<file path="config.mk">
export PLATFORM = asap7
export DESIGN_NAME = fetch_prefetch_buffer_flat
export DESIGN_NICKNAME = d
export VERILOG_FILES = /design/src/rtl/cpu_pkg.sv /design/src/rtl/fetch_prefetch_buffer_if.sv /design/src/rtl/prefetch_fifo.sv /design/src/rtl/fetch_prefetch_buffer.sv /design/src/flat_wrapper.sv
export SDC_FILE = /design/constraint.sdc
export NUM_CORES = 1
export LEC_CHECK = 0
export BUFFER_PORTS_ARGS = -buffer_cell BUFx2_ASAP7_75t_R
export CAP_MARGIN = 10
export CORE_MARGIN = 1.2
export CORE_UTILIZATION = 54
export CORNER = BC
export CTS_CLUSTER_DIAMETER = 40
export CTS_CLUSTER_SIZE = 40
export DETAILED_ROUTE_END_ITERATION = 10
export GPL_ROUTABILITY_DRIVEN = 0
export PLACE_DENSITY_LB_ADDON = 0.2
export SKIP_CTS_REPAIR_TIMING = 1
export SYNTH_ARGS = -nofsm -noshare
export SYNTH_HDL_FRONTEND = slang
export SYNTH_HIERARCHICAL = 1
export SYNTH_MINIMUM_KEEP_SIZE = 0
export SYNTH_SLANG_ARGS = --single-unit
</file>
<file path="constraint.sdc">
# times in ps, capacitances in fF
create_clock -name clk -period 230 [get_ports clk]
set_input_delay 46 -clock clk [delete_from_list [all_inputs] [get_ports clk]]
set_output_delay 46 -clock clk [all_outputs]
set_load 1 [all_outputs]
</file>
<file path="src/rtl/cpu_pkg.sv">
// Shared fetch-path types: FIFO entry layout, prefetch FSM states and the default reset PC.
package cpu_pkg;

  localparam logic [15:0] RESET_PC_DEFAULT = 16'h0000;

  typedef struct packed {
    logic [15:0] pc;
    logic [15:0] instr;
  } fetch_entry_t;

  typedef enum logic [1:0] {
    IDLE = 2'd0,
    WAIT = 2'd1,
    DROP = 2'd2
  } fetch_state_t;

endpackage

</file>
<file path="src/rtl/fetch_prefetch_buffer_if.sv">
// Bundles the instruction-memory request/ack bus and the IF-stage delivery signals.
interface fetch_prefetch_buffer_if;

  // Memory side: mem_req holds with a stable mem_addr until a single-cycle mem_ack
  // returns mem_rdata; one request in flight. IF side: an instruction is consumed in
  // any cycle where instr_valid=1 and stall=0.
  logic        mem_req;
  logic [15:0] mem_addr;
  logic        mem_ack;
  logic [15:0] mem_rdata;
  logic        stall;
  logic        instr_valid;
  logic [15:0] instr;
  logic [15:0] instr_pc;

  modport master (
    output mem_req, mem_addr, instr_valid, instr, instr_pc,
    input  mem_ack, mem_rdata, stall
  );

  modport slave (
    input  mem_req, mem_addr, instr_valid, instr, instr_pc,
    output mem_ack, mem_rdata, stall
  );

endinterface

</file>
<file path="src/rtl/prefetch_fifo.sv">
// Circular buffer of fetch entries with synchronous push/pop/flush and an occupancy count.
module prefetch_fifo
  import cpu_pkg::*;
#(
  parameter int DEPTH = 4
) (
  input  logic                     clk,
  input  logic                     rst,
  input  logic                     flush,
  input  logic                     push,
  input  logic                     pop,
  input  fetch_entry_t             push_data,
  output fetch_entry_t             head,
  output logic [$clog2(DEPTH):0]   count
);

  localparam int AW = $clog2(DEPTH);
  localparam int CW = AW + 1;

  fetch_entry_t       mem [DEPTH];
  logic [AW-1:0]      rd_ptr;
  logic [AW-1:0]      wr_ptr;

  // DEPTH is a power of two, so the pointers wrap without explicit compare.
  always_ff @(posedge clk or negedge rst) begin
    if (!rst) begin
      rd_ptr <= '0;
      wr_ptr <= '0;
      count  <= '0;
    end else if (flush) begin
      rd_ptr <= '0;
      wr_ptr <= '0;
      count  <= '0;
    end else begin
      if (push) wr_ptr <= wr_ptr + AW'(1);
      if (pop)  rd_ptr <= rd_ptr + AW'(1);
      case ({push, pop})
        2'b10:   count <= count + CW'(1);
        2'b01:   count <= count - CW'(1);
        default: count <= count;
      endcase
    end
  end

  always_ff @(posedge clk) begin
    if (push && !flush) mem[wr_ptr] <= push_data;
  end

  assign head = mem[rd_ptr];

  a_no_pop_empty: assert property (@(posedge clk) disable iff (!rst)
    (pop && !flush) |-> (count != '0));

endmodule

</file>
<file path="src/rtl/fetch_prefetch_buffer.sv">
// Instruction prefetch buffer: one outstanding memory fetch feeding a small FIFO for IF.
// Optional PREFETCH_BYPASS_EN forwards ack data straight to IF when the FIFO is empty.
module fetch_prefetch_buffer
  import cpu_pkg::*;
#(
  parameter int          DEPTH    = 4,
  parameter logic [15:0] RESET_PC = RESET_PC_DEFAULT
) (
  input  logic                    clk,
  input  logic                    rst,
  input  logic                    hlt,
  input  logic                    redirect,
  input  logic [15:0]             redirect_pc,
  fetch_prefetch_buffer_if.master bus,
  output fetch_state_t            fsm_state
);

  localparam int             CW      = $clog2(DEPTH) + 1;
  localparam logic [CW-1:0]  DEPTH_C = CW'(DEPTH);

  fetch_state_t  state_q;
  fetch_state_t  state_d;
  logic [15:0]   fetch_pc_q;
  logic [15:0]   fetch_pc_d;
  logic [15:0]   req_addr_q;
  logic [CW-1:0] count;
  fetch_entry_t  head;
  fetch_entry_t  push_data;
  logic          fifo_valid;
  logic          ack_ok;
  logic          bypass;
  logic          push;
  logic          pop;
  logic          issue;

  assign fifo_valid = (count != '0);
  assign ack_ok     = (state_q == WAIT) && bus.mem_ack && !redirect;

`ifdef PREFETCH_BYPASS_EN
  assign bypass = ack_ok && !fifo_valid;
`else
  assign bypass = 1'b0;
`endif

  // Redirect wins over pop and push; a bypassed word consumed by IF never enters the FIFO.
  assign pop       = fifo_valid && !bus.stall && !redirect;
  assign push      = ack_ok && !(bypass && !bus.stall);
  assign push_data = '{pc: fetch_pc_q, instr: bus.mem_rdata};

  // A request reserves a slot, counted after this cycle's pop, so its ack always fits.
  assign issue = !hlt && !redirect && ((count - CW'(pop)) < DEPTH_C);

  prefetch_fifo #(
    .DEPTH (DEPTH)
  ) u_fifo (
    .clk       (clk),
    .rst       (rst),
    .flush     (redirect),
    .push      (push),
    .pop       (pop),
    .push_data (push_data),
    .head      (head),
    .count     (count)
  );

  always_comb begin
    state_d    = state_q;
    fetch_pc_d = fetch_pc_q;
    unique case (state_q)
      IDLE: begin
        if (redirect)   fetch_pc_d = redirect_pc;
        else if (issue) state_d    = WAIT;
      end
      WAIT: begin
        if (redirect) begin
          fetch_pc_d = redirect_pc;
          state_d    = bus.mem_ack ? IDLE : DROP;
        end else if (bus.mem_ack) begin
          fetch_pc_d = fetch_pc_q + 16'd1;
          state_d    = IDLE;
        end
      end
      DROP: begin
        if (redirect)    fetch_pc_d = redirect_pc;
        if (bus.mem_ack) state_d    = IDLE;
      end
      default: state_d = IDLE;
    endcase
  end

  // req_addr is captured at issue so DROP keeps presenting the abandoned address.
  always_ff @(posedge clk or negedge rst) begin
    if (!rst) begin
      state_q    <= IDLE;
      fetch_pc_q <= RESET_PC;
      req_addr_q <= RESET_PC;
    end else begin
      state_q    <= state_d;
      fetch_pc_q <= fetch_pc_d;
      if (state_q == IDLE && state_d == WAIT) req_addr_q <= fetch_pc_q;
    end
  end

  assign bus.mem_req     = (state_q != IDLE);
  assign bus.mem_addr    = req_addr_q;
  assign bus.instr_valid = fifo_valid || bypass;
  assign fsm_state       = state_q;

  always_comb begin
    bus.instr    = '0;
    bus.instr_pc = '0;
    if (bypass) begin
      bus.instr    = bus.mem_rdata;
      bus.instr_pc = fetch_pc_q;
    end else if (fifo_valid) begin
      bus.instr    = head.instr;
      bus.instr_pc = head.pc;
    end
  end

  a_no_overflow: assert property (@(posedge clk) disable iff (!rst)
    push |-> ((count - CW'(pop)) < DEPTH_C));

  a_addr_stable: assert property (@(posedge clk) disable iff (!rst)
    (state_q != IDLE && !bus.mem_ack) |=> (bus.mem_req && $stable(bus.mem_addr)));

endmodule

</file>
<file path="src/flat_wrapper.sv">
// flat-port wrapper written by rule: the top's interface ports become plain ports
module fetch_prefetch_buffer_flat import cpu_pkg::*;
#(
  parameter int          DEPTH    = 4,
  parameter logic [15:0] RESET_PC = RESET_PC_DEFAULT
)
  (clk, rst, hlt, redirect, redirect_pc, fsm_state, bus_mem_req, bus_mem_addr, bus_instr_valid, bus_instr, bus_instr_pc, bus_mem_ack, bus_mem_rdata, bus_stall);
  fetch_prefetch_buffer_if bus_i ();
  input  logic clk;
  input  logic rst;
  input  logic hlt;
  input  logic redirect;
  input  logic [15:0] redirect_pc;
  output fetch_state_t fsm_state;
  output wire logic [$bits(bus_i.mem_req)-1:0] bus_mem_req;
  output wire logic [$bits(bus_i.mem_addr)-1:0] bus_mem_addr;
  output wire logic [$bits(bus_i.instr_valid)-1:0] bus_instr_valid;
  output wire logic [$bits(bus_i.instr)-1:0] bus_instr;
  output wire logic [$bits(bus_i.instr_pc)-1:0] bus_instr_pc;
  input wire logic [$bits(bus_i.mem_ack)-1:0] bus_mem_ack;
  input wire logic [$bits(bus_i.mem_rdata)-1:0] bus_mem_rdata;
  input wire logic [$bits(bus_i.stall)-1:0] bus_stall;
  assign bus_mem_req = bus_i.mem_req;
  assign bus_mem_addr = bus_i.mem_addr;
  assign bus_instr_valid = bus_i.instr_valid;
  assign bus_instr = bus_i.instr;
  assign bus_instr_pc = bus_i.instr_pc;
  assign bus_i.mem_ack = bus_mem_ack;
  assign bus_i.mem_rdata = bus_mem_rdata;
  assign bus_i.stall = bus_stall;
  fetch_prefetch_buffer #(.DEPTH(DEPTH), .RESET_PC(RESET_PC)) u_core (.clk(clk), .rst(rst), .hlt(hlt), .redirect(redirect), .redirect_pc(redirect_pc), .bus(bus_i), .fsm_state(fsm_state));
endmodule
</file>
# Word-level counts from Yosys, hierarchy flattened
# Memories as Yosys holds them, arrays and structs flattened.
# Index checks and enable logic that the tools add are counted.
# totals
inputBits,38
mem_count,1
output_inout_bits,52
reg_bits,41
ramBits,128
wordCells,61
# op_classes
n_eq_ne,7
n_mux,20
n_addsub,6
order_cmp,1
n_reduce_logical,20
# memory_table
memory,depth,width,rd,rd_ports_with_merged_regs,write_ports,line,source
u_core.u_fifo.mem,4,32,1,0,1,prefetch_fifo.sv:20,fetch_entry_t mem [DEPTH];
# ops
cell,count
16-bit 2-to-1 mux,5
16-bit one-hot mux with 2 select lines,1
2-bit 2-to-1 mux,9
16-bit by 1-bit adder with 16-bit output (second input constant),1
1-bit logical AND,8
2-bit nonzero test,4
2-bit by 1-bit equality test with 1-bit output (second input constant),3
2-bit one-hot mux with 3 select lines,1
3-bit one-hot mux with 2 select lines,1
3-bit nonzero test,2
2-bit by 1-bit adder with 2-bit output (second input constant),2
2-bit equality test (second input constant),2
3-bit by 1-bit adder with 3-bit output (second input constant),1
1-bit zero test,3
3-bit < comparator (second input constant),1
3-bit 2-to-1 mux,1
3-bit inequality test (second input constant),1
3-bit AND reduction,1
3-bit by 1-bit subtractor with 3-bit output,1
3-bit by 1-bit subtractor with 3-bit output (second input constant),1
2-bit zero test,1
1-bit 2-to-1 mux,2
2-bit by 1-bit inequality test with 1-bit output (second input constant),1
2-bit OR reduction,1

# Longest topological paths before layout
# Gate-level depths: netlist (run 1).
# depth
ltp_word,11
depth_mapped,12
depth_no_buf,10

# Cells and area by module
# The synthesis (run 1) kept the hierarchy.
# by_module_without_submodules
mod,seq_area_each_um2,cells_per_inst,area_per_inst_um2,n_inst
prefetch_fifo,39.978,704,89.186,1
fetch_prefetch_buffer,12.889,246,31.128,1

# Least setup slack after synthesis (run 1)
# Ideal clock, no wire load.
# synth_path
path_kind,reg2reg
startpoint,register u_core.state_q[0] (netlist: u_core/fsm_state[0])
endpoint,memory u_core/u_fifo/mem[3][16] in the netlist's numbering
setup_ps,15.1
arrival_time_ps,241.4
stages_incl_launch_ff,12
setup_slack_ps,-26.5
cell_sequence,DFFASRHQNx1 INVx2 AND3x1 BUFx2 AND2x2 BUFx6f INVx2 OR4x1 BUFx6f BUFx12f NAND2x1 OA21x2
# synth_between
elab_chain_len,6
# synth_lines
item,line,source
start: declaration,fetch_prefetch_buffer.sv:21,fetch_state_t state_q;
start signal: assignment,fetch_prefetch_buffer.sv:98,state_q <= state_d;
2-bit by 1-bit equality test with 1-bit output,fetch_prefetch_buffer.sv:37,assign ack_ok = (state_q == WAIT) && bus.mem_ack && !redirect;
1-bit logical AND (2 in a row),fetch_prefetch_buffer.sv:37,
named net u_core.ack_ok,fetch_prefetch_buffer.sv:30,logic ack_ok;
1-bit logical AND,prefetch_fifo.sv:46,if (push && !flush) mem[wr_ptr] <= push_data;
1-bit 2-to-1 mux,prefetch_fifo.sv:46,
1-bit 2-to-1 mux (implied by the code),prefetch_fifo.sv:46,
end: declaration,prefetch_fifo.sv:20,
# The timed path passes the listed nets, and every way through them passes these cells.

==> run metrics, run 1 <==
Residual DRC 0; Final WS setup -48.75 ps; per-instance average area after synthesis 0.1266 µm²; clk slew on worst S/H paths approximately 13 ps; number of nets in the final layout 1138; slew margin rel. 57.43%; WL final 2308 µm; Setup crit end kind output pin; peak supply drop 7852 µV; post-synth design cell area 120.3 µm²; fraction of layout instances using a drive strength above 1 roughly two fifths; first-pass iteration count of the detailed router 3; number of global-route vias before repair 7361; total CTS buffers 17; status complete, but fails checks; antenna diode count 0; leakage power 97.09 nW; worst-case hold slack between 2 and 2.5 ps; maximum root-to-sink buffer count 2; pin count of the biggest net entering global routing 85; Worst Path Max Fanout 6; startpoint of the worst register-to-register path u_core/fsm_state[0]; dominant register cell in the synthesized netlist DFFHQNx1; core area 216.5 µm²; Clk Tree Root Cell BUFx4; antenna viol nets, final 0; total I/O pin count 90; Buffers on Ports 89; setup repair after global routing missed its margin true; number of fill cells 1148; achievable clock frequency between 3 and 4 GHz; worst-margin pin slew 136.2 ps; critical register-to-register path endpoint u_core/u_fifo/mem[2][9]; Critical Setup Path Class reg2out; final cell count without fillers 1220; routed vias just over 8000; shortest period the worst path allows ~280 ps; number of levels the H-tree was split into 4; Cells after DPL 1158; later-pin clock latency in the skew report 63 ps; Cell Rows 54; Max-Cap Viols 0; cell depth of the worst hold path 2; half-perimeter wire length after detailed placement 1486 µm; TritonCTS Sinks 169; full die area 300.2 µm²; Startpoint Class flip-flop; total congestion overflow after global routing 0; average vias per placed instance 6.734; final critical-path share of the clock period 121.2%; post-synthesis cell type count 33; effective utilization at floorplan 55.57%; Die X-Extent 17.33 µm; portion of the post-synthesis area used by sequential elements 43.94%; DR WL/cell 1.892 µm; Final Slew Violations 0; type of the worst min-delay path in2reg; endpoints failing setup 33; Global Route Usage Sum 8.723%; arrival time of data at the critical path endpoint 233 ps; synthesized netlist cell count 950; failing checks negative setup slack; Hold Path Sink u_core/u_fifo/mem[0][7]; count of cells along the worst register-to-register path 8; worst endpoint required time roughly 180 ps; synthesized flop and latch total 169; first-pass GRT wire length between 3000 and 4000 µm; Chip Height 17.33 µm; slack of the worst reg-to-reg path around 11 ps; origin of the worst min-delay path bus_mem_rdata[7]; DRC violation total after the first TritonRoute iteration a little over 200; final hold violation count 0; Pwr Density 24660 nW/µm²; number of synthesis warnings 34; share of synthesized registers carrying an async set or reset 24.26%; Area Growth Syn to Fin 19.98%; Fin Clk Skew 4.553 ps; clock tree from TritonCTS done
placed cells by master (no fill, tap or decap), types with 5 or more instances in the layout:
master       instances
DFFHQNx1           128
INVx2                5
BUFx6f              17
OA211x2             34
OA21x2              58
BUFx2              103
AND2x2              41
NAND2x1             60
AND3x1              12
BUFx3               25
AO22x1              10
BUFx10              19
NOR2x1              57
INVx1              110
AO21x1             178
TIEHIx1             41
OR3x1               26
NOR2x2              79
DFFASRHQNx1         41
AO32x1               5
NAND2x2              6
cell families after synthesis:
logic type                 synth area share (%)
and+or+nand+nor                           21.76
AOI/OAI and AO/OA                         24.18
other                                   0.07271
adders and majority gates                0.1697
buffers and inverters                     9.343
DFF                                       43.94
xor gates and xnor gates                 0.5332
registers in the layout (all words and copies together), names as in the netlist:
register / flops
u_core/u_fifo/mem: 128
u_core/u_fifo/wr_ptr: 2
u_core/bus.mem_addr: 16
u_core/u_fifo/rd_ptr: 2
u_core/fsm_state: 2
u_core/fetch_pc_q: 16
u_core/u_fifo/count: 3
worst max-delay path by stage:
stage	slack [ps]	end	cells after the start	from
floorplan	-17	u_core/u_fifo/mem[3][24]	11	u_core/fsm_state[0]
global placement	4	u_core/u_fifo/mem[0][16]	9	redirect
detailed placement	4	u_core/u_fifo/mem[0][16]	9	redirect
CTS	-54	bus_instr_pc[15]	6	u_core/u_fifo/rd_ptr[0]
global route	-55	bus_instr_pc[6]	8	u_core/u_fifo/rd_ptr[0]
finish	-49	bus_instr_pc[6]	8	u_core/u_fifo/rd_ptr[0]
worst max-delay path: stages (launching register included):
cell,delay (ps)
DFFASRHQNx1,42
BUFx6f,18
BUFx6f,15
BUFx16f,17
NAND2x2,5
OA211x2,25
AO21x1,16
AND2x2,17
BUFx3,13
layout make-up:
type | instances | area, µm² | area share [%]
Clock buffer | 24 | 4.709 | 3.262
Clock inverter | 8 | 0.6998 | 0.4848
Inverter | 116 | 5.190 | 3.596
Multi-Input combinational cell | 600 | 61.15 | 42.36
Sequential cell | 169 | 52.87 | 36.62
Tap cell | 108 | 3.149 | 2.182
Tie cell | 41 | 1.793 | 1.242
Timing Repair Buffer | 154 | 14.80 | 10.25
cells in the mapped netlist, types with 5 or more instances:
master,number,area [µm²]
BUFx3,10,0.8748
BUFx6f,11,1.604
AO32x1,5,0.5832
DFFASRHQNx1,41,15.54
AND3x1,12,1.050
AO21x1,178,15.57
DFFHQNx1,128,37.32
OA211x2,34,3.966
NOR2x1,135,11.81
OR4x1,5,0.5103
OR3x1,27,2.362
AO22x1,10,1.312
OA21x2,58,5.919
AND2x2,42,3.674
BUFx2,39,2.843
INVx1,112,4.899
NAND2x1,66,5.774
routing by layer:
layer  vias up  track usage [%]  routed length (µm)
M1        3350                -                   -
M2        4409            21.46                 987
M3         411            16.86                1104
M4          46            2.806                 182
M5           0            1.554                  34
M6           0                0                   0
M7           -                0                   0
metrics by stage:
stage / instance area [µm²] / setup TNS [ps] / util, % / total power (W) / setup WS (ps)
3_5_place_dp: 134.4 / 0 / 62.08 / 0.002513 / 3.552
3_3_place_gp: 134.4 / 0 / 62.08 / 0.002506 / 4.399
4_1_cts: 139.8 / -1696 / 64.58 / 0.003509 / -54.16
2_1_floorplan: 128.6 / -921.7 / - / 0.002316 / -17.21
6_report: 144.4 / -1417 / 66.67 / 0.003560 / -48.75
5_1_grt: 144.4 / -1665 / 66.67 / 0.003660 / -55.15
power breakdown:
group | total, W | switching, W | internal (W)
clock network | 0.00102 | 0.000435 | 0.000587
logic | 0.00102 | 0.000421 | 0.000601
registers | 0.00152 | 0.000162 | 0.00135
Note: power is estimated with default switching activity, not from simulation.
==> run 2, diff against run 1 <==
--- a/config.mk
+++ b/config.mk
@@ -14,6 +14,7 @@
 export CTS_CLUSTER_SIZE = 40
 export DETAILED_ROUTE_END_ITERATION = 10
 export GPL_ROUTABILITY_DRIVEN = 0
+export MAX_ROUTING_LAYER = M5
 export PLACE_DENSITY_LB_ADDON = 0.2
 export SKIP_CTS_REPAIR_TIMING = 1
 export SYNTH_ARGS = -nofsm -noshare
==> run metrics, run 2 (synthesized netlist as in run 1, its figures left out) <==
Buffers on Ports 89 (unchanged); Cell Rows 54 (unchanged); worst-margin pin slew 135.1 ps (-1.091 ps); routed vias 8360 (+1.8%); later-pin clock latency in the skew report 62 ps (about the same); Die X-Extent 17.33 µm (unchanged); total I/O pin count 90 (unchanged); total negative slack for setup checks -1510 ps (-92.80 ps); register containing the most flip-flops in the final layout u_core/u_fifo/mem; critical path capture point bus_instr_pc[3]; Fin Clk Skew 4.097 ps (-0.4562 ps); worst endpoint required time 184 ps (about the same); achievable clock frequency 3.553 GHz (-0.95%); Worst Setup SP u_core/u_fifo/rd_ptr[0]; first-pass GRT wire length 3548 µm (+1.3%); Startpoint Class flip-flop; average vias per placed instance 6.819 (+1.3%); maximum root-to-sink buffer count 2 (unchanged); Max-Cap Viols 0 (unchanged); number of levels the H-tree was split into 4 (unchanged); worst-case hold slack 5.262 ps (+2.849 ps); clk slew on worst S/H paths 13 ps (about the same); Global Route Usage Sum 11.60% (+2.9 points); number of flip-flops under the largest register name 128 (unchanged); full die area 300.2 µm² (unchanged); first-pass iteration count of the detailed router 4 (+1); most frequent cells in the layout 178 x AO21x1, 128 x DFFHQNx1, 110 x INVx1, 107 x BUFx2, 78 x NOR2x2; Residual DRC 0 (unchanged); final hold violation count 0 (unchanged); fraction of layout instances using a drive strength above 1 38.91% (+0.42 points); DRC violation total after the first TritonRoute iteration 276 (+37%); WL final 2383 µm (+3.2%); core area 216.5 µm² (unchanged); antenna diode count 0 (unchanged); Worst Path Max Fanout 7 (+1); largest incremental delay on the critical path 42 ps (about the same); Final Slew Violations 0 (unchanged); DR WL/cell 1.944 µm (+2.7%); final critical-path share of the clock period 122.4% (+1.2 points); shortest period the worst path allows 281.4 ps (+2.672 ps); pin count of the biggest net entering global routing 89 (+4.7%); Area Growth Syn to Fin 21.00%; startpoint of the worst register-to-register path u_core/fsm_state[0]; most used cell along the critical path BUFx12f; Clk Tree Root Cell BUFx4; Setup crit end kind output pin; Pwr Density 24500 nW/µm² (-0.65%); TritonCTS Sinks 169 (unchanged); half-perimeter wire length after detailed placement 1503 µm (+1.1%); number of nets in the final layout 1144 (+0.53%); Final WS setup -51.42 ps (-2.672 ps); number of fill cells 1164 (+1.4%); endpoints failing setup 33 (unchanged); most common cell after layout, fill and taps aside AO21x1; clock tree from TritonCTS done; failing checks negative setup slack; ordered cell list for the critical path BUFx6f -> BUFx12f -> BUFx12f -> NAND2x1 -> OA211x2 -> AO21x1 -> AND2x2 -> BUFx2; total CTS buffers 17 (unchanged); total congestion overflow after global routing 0 (unchanged); number of global-route vias before repair 7404 (+0.58%); setup repair after global routing missed its margin true; leakage power 99.47 nW (+2.5%); peak supply drop 7464 µV (-5.0%); critical register-to-register path endpoint u_core/u_fifo/mem[1][2]; slew margin rel. 57.78% (+0.34 points); Chip Height 17.33 µm (unchanged); Critical Setup Path Class reg2out; antenna viol nets, final 0 (unchanged); arrival time of data at the critical path endpoint 235 ps (+3 ps); type of the worst min-delay path in2reg; status complete, but fails checks; effective utilization at floorplan 55.57% (unchanged); slack of the worst reg-to-reg path 6 ps (-5 ps); count of cells along the worst register-to-register path 8 (unchanged); Max stage delay cell, worst path DFFASRHQNx1
## run 2: changes by cell type in the layout (fill, tap and decap cells not counted), moves of 2 or more
cell	change
NAND2x1	-2
BUFx8	-2
BUFx12	+2
NAND2x2	+2
BUFx3	-4
BUFx12f	+2
BUFx4f	+2
BUFx2	+4
## run 2: power breakdown
part / total, W / switching, W / leakage, nW / internal, W
clock: 0.00101 / 0.000438 / 4.79 / 0.000568
sequential: 0.00152 / 0.000163 / 21.6 / 0.00135
combinational: 0.00104 / 0.000433 / 73.0 / 0.000612
## run 2: worst min path at each step
stage               cells after the start                   from                     end
floorplan                               0                    rst  u_core/bus.mem_addr[0]
global placement                        1  u_core/fetch_pc_q[10]   u_core/fetch_pc_q[10]
detailed placement                      1  u_core/fetch_pc_q[10]   u_core/fetch_pc_q[10]
CTS                                     3         redirect_pc[2]    u_core/fetch_pc_q[2]
global route                            3            bus_mem_ack     u_core/fsm_state[1]
finish                                  3            bus_mem_ack     u_core/fsm_state[1]
## run 2: through the flow
step	std cells	util [%]	cell area, µm²	power, W	setup slack (ps)
2_1_floorplan	989	-	128.6	0.002316	-17.21
3_3_place_gp	1157	62.26	134.8	0.002509	2.968
3_5_place_dp	1157	62.26	134.8	0.002519	0.6910
4_1_cts	1189	64.68	140.0	0.003497	-56.14
5_1_grt	1226	67.24	145.6	0.003667	-58.22
6_report	1226	67.24	145.6	0.003567	-51.42
## run 2: cell type report
class	count	area, µm²	area share (%)
Tie cell	41	1.793	1.232
Timing Repair Buffer	160	16.13	11.08
Clock inverter	8	0.6853	0.4707
Clock buffer	24	4.564	3.135
Tap cell	108	3.149	2.163
Sequential cell	169	52.87	36.31
Inverter	116	5.190	3.565
Multi-Input combinational cell	600	61.21	42.04
## run 2: per-layer routing
layer / GRT usage, % / wire, µm / vias to the layer above
M1: - / - / 3362
M2: 22.20 / 1036 / 4551
M3: 17.03 / 1140 / 392
M4: 2.327 / 159 / 55
M5: 2.116 / 46 / 0
M6: - / 0 / 0
M7: - / 0 / -
## run 2: worst max-delay path: cells and delay by family, from the launching register on
family	cells	cell delay [ps]
buffers and inverters	4	63
and+or+nand+nor	2	21
AOI/OAI and AO/OA	2	44
DFF	1	42
==> run 3, diff against run 2 <==
--- a/config.mk
+++ b/config.mk
@@ -16,6 +16,7 @@
 export GPL_ROUTABILITY_DRIVEN = 0
 export MAX_ROUTING_LAYER = M5
 export PLACE_DENSITY_LB_ADDON = 0.2
+export REMOVE_ABC_BUFFERS = 1
 export SKIP_CTS_REPAIR_TIMING = 1
 export SYNTH_ARGS = -nofsm -noshare
 export SYNTH_HDL_FRONTEND = slang
==> run metrics, run 3 (synthesized netlist as in run 1, its figures left out) <==
core area 216.5 µm² (unchanged); number of fill cells 1165 (+0.086%); ordered cell list for the critical path BUFx6f -> BUFx16f -> NAND2x2 -> OA211x2 -> AO21x1 -> AND2x2 -> BUFx3; arrival time of data at the critical path endpoint 233 ps (-3 ps); later-pin clock latency in the skew report 63 ps (about the same); register containing the most flip-flops in the final layout u_core/u_fifo/mem; antenna viol nets, final 0 (unchanged); shortest period the worst path allows 278.9 ps (-2.554 ps); number of levels the H-tree was split into 4 (unchanged); final critical-path share of the clock period 121.2% (-1.1 points); average vias per placed instance 6.772 (-0.68%); final cell count without fillers 1217 (-0.73%); achievable clock frequency 3.586 GHz (+0.92%); Fin Clk Skew 4.316 ps (+0.2193 ps); endpoints failing setup 34 (+3.0%); portion of total power attributed to sequential cells 42.6% (about the same); slew margin rel. 46.42% (-11 points); Max stage delay cell, worst path DFFASRHQNx1; DRC violation total after the first TritonRoute iteration 198 (-28%); full die area 300.2 µm² (unchanged); Pwr Density 24760 nW/µm² (+1.1%); fraction of layout instances using a drive strength above 1 32.10% (-6.8 points); NetSw 0.0009889 W (-4.3%); Cells after DPL 1156 (-0.086%); power after layout 0.003471 W (-2.7%); total congestion overflow after global routing 0 (unchanged); combined flip-flop and latch cell area 52.87 µm² (unchanged); Final WS setup -48.86 ps (+2.554 ps); Chip Height 17.33 µm (unchanged); fraction of power consumed by combinational cells 28.8% (-0.5 points); worst-margin pin slew 171.5 ps (+36.35 ps); routed vias 8242 (-1.4%); Critical Setup Path Class reg2out; pin count of the biggest net entering global routing 48 (-46%); DR WL/cell 1.946 µm (+0.11%); Startpoint Class flip-flop; area of the multi-input gates 57.12 µm² (-6.7%); number of nets in the final layout 1135 (-0.79%); Cell Rows 54 (unchanged); Final Slew Violations 0 (unchanged); internal power 0.002482 W (-2.0%); worst endpoint required time 184 ps (about the same); number of flip-flops under the largest register name 128 (unchanged); effective utilization at floorplan 55.57% (unchanged); Worst Path Max Fanout 6 (-1); Setup crit end kind output pin; buffers plus inverters on the worst setup path 3 (-1); first-pass iteration count of the detailed router 4 (unchanged); total I/O pin count 90 (unchanged); first-pass GRT wire length 3538 µm (-0.28%); number of global-route vias before repair 7240 (-2.2%); total CTS buffers 17 (unchanged); WL final 2368 µm (-0.63%); clk slew on worst S/H paths 13 ps (about the same); maximum root-to-sink buffer count 2 (unchanged); clock tree from TritonCTS done; Max-Cap Viols 0 (unchanged); final hold violation count 0 (unchanged); Clk Tree Root Cell BUFx4; half-perimeter wire length after detailed placement 1492 µm (-0.71%); leakage power 91.10 nW (-8.4%); largest incremental delay on the critical path 48 ps (+6 ps); CP delay by family, top buffers and inverters; status complete, but fails checks; Clk pwr share 28.6% (+0.4 points); most frequent cells in the layout 178 x AO21x1, 135 x NOR2x1, 128 x DFFHQNx1, 110 x INVx1, 82 x BUFx2; type of the worst min-delay path in2async; slack of the worst reg-to-reg path -3 ps (-9 ps); setup repair after global routing missed its margin true; peak supply drop 8318 µV (+11%); TritonCTS Sinks 169 (unchanged); Buffers on Ports 89 (unchanged); Global Route Usage Sum 11.65% (+0.046 points); Area Growth Syn to Fin 16.52%; Die X-Extent 17.33 µm (unchanged); most common cell after layout, fill and taps aside AO21x1; switching power share of the total 28.49% (-0.48 points); Residual DRC 0 (unchanged); antenna diode count 0 (unchanged); failing checks negative setup slack
## run 3: changes by cell type in the layout (fill, tap and decap cells not counted), moves of 3 or more
cell / before / now
BUFx2: 107 / 82
BUFx3: 21 / 42
BUFx6f: 18 / 15
NAND2x1: 58 / 51
NAND2x2: 8 / 15
NOR2x1: 58 / 135
NOR2x2: 78 / 1
## run 3: cell type report
class,instances,area share [%]
clock buffer,24,3.193
clock inverter,8,0.5096
inverter,116,3.682
multi-input combinational,600,40.75
sequential,169,37.71
tap,108,2.246
tie,41,1.279
timing repair buffer,151,10.63
## run 3: through the flow
| step | area (µm²) | worst slack, ps | setup TNS (ps) | hold slack, ps | utilization (%) |
|---|---|---|---|---|---|
| 6_report | 140.2 | -48.86 | -1457 | 0.05834 | 64.75 |
| 5_1_grt | 140.2 | -53.68 | -1652 | 0.3954 | 64.75 |
| 4_1_cts | 134.9 | -50.08 | -1569 | -3.060 | 62.31 |
| 3_5_place_dp | 129.7 | 1.440 | 0 | 41.89 | 59.91 |
| 3_3_place_gp | 129.7 | 3.946 | 0 | 41.74 | 59.91 |
| 2_1_floorplan | 115.9 | -244.7 | -28052 | 29.10 | - |
## run 3: final timing paths
path	start	to	cells past startpoint
max in group asynchronous	rst	u_core/bus.mem_addr[11]	1
hold / removal	rst	u_core/bus.mem_addr[10]	1
hold reg to reg	u_core/fetch_pc_q[6]	u_core/fetch_pc_q[6]	1
min in group clk	bus_mem_rdata[4]	u_core/u_fifo/mem[1][4]	2
setup reg to reg	u_core/u_fifo/count[1]	u_core/u_fifo/count[2]	10
setup / recovery	u_core/u_fifo/rd_ptr[0]	bus_instr_pc[7]	7
## run 3: worst register-to-register path, delay by kind of cell, from the launching register on
kind,cells,stage delay (ps)
AND/OR/NAND/NOR,5,105
buffers and inverters,3,39
adder cells (fa/ha/maj),1,19
flip-flops,1,47
AO/OA/AOI/OAI,1,8
## run 3: per-layer routing
| metal | wire, µm | part of all wire [%] | global-route usage [%] |
|---|---|---|---|
| M4 | 188 | 7.9 | 2.457 |
| M2 | 1040 | 44 | 22.67 |
| M5 | 42 | 1.8 | 1.688 |
| M6 | 0 | 0 | - |
| M3 | 1097 | 46 | 17.01 |
| M7 | 0 | 0 | - |
## run 3: power groups by stage
stage	registers, W	logic, W	clock network [W]
floorplan	0.00153	0.000722	0
global placement	0.00151	0.000917	0
detailed placement	0.00151	0.000922	0
CTS	0.00148	0.000925	0.000996
global route	0.00149	0.00105	0.00103
finish	0.00148	0.00100	0.000991
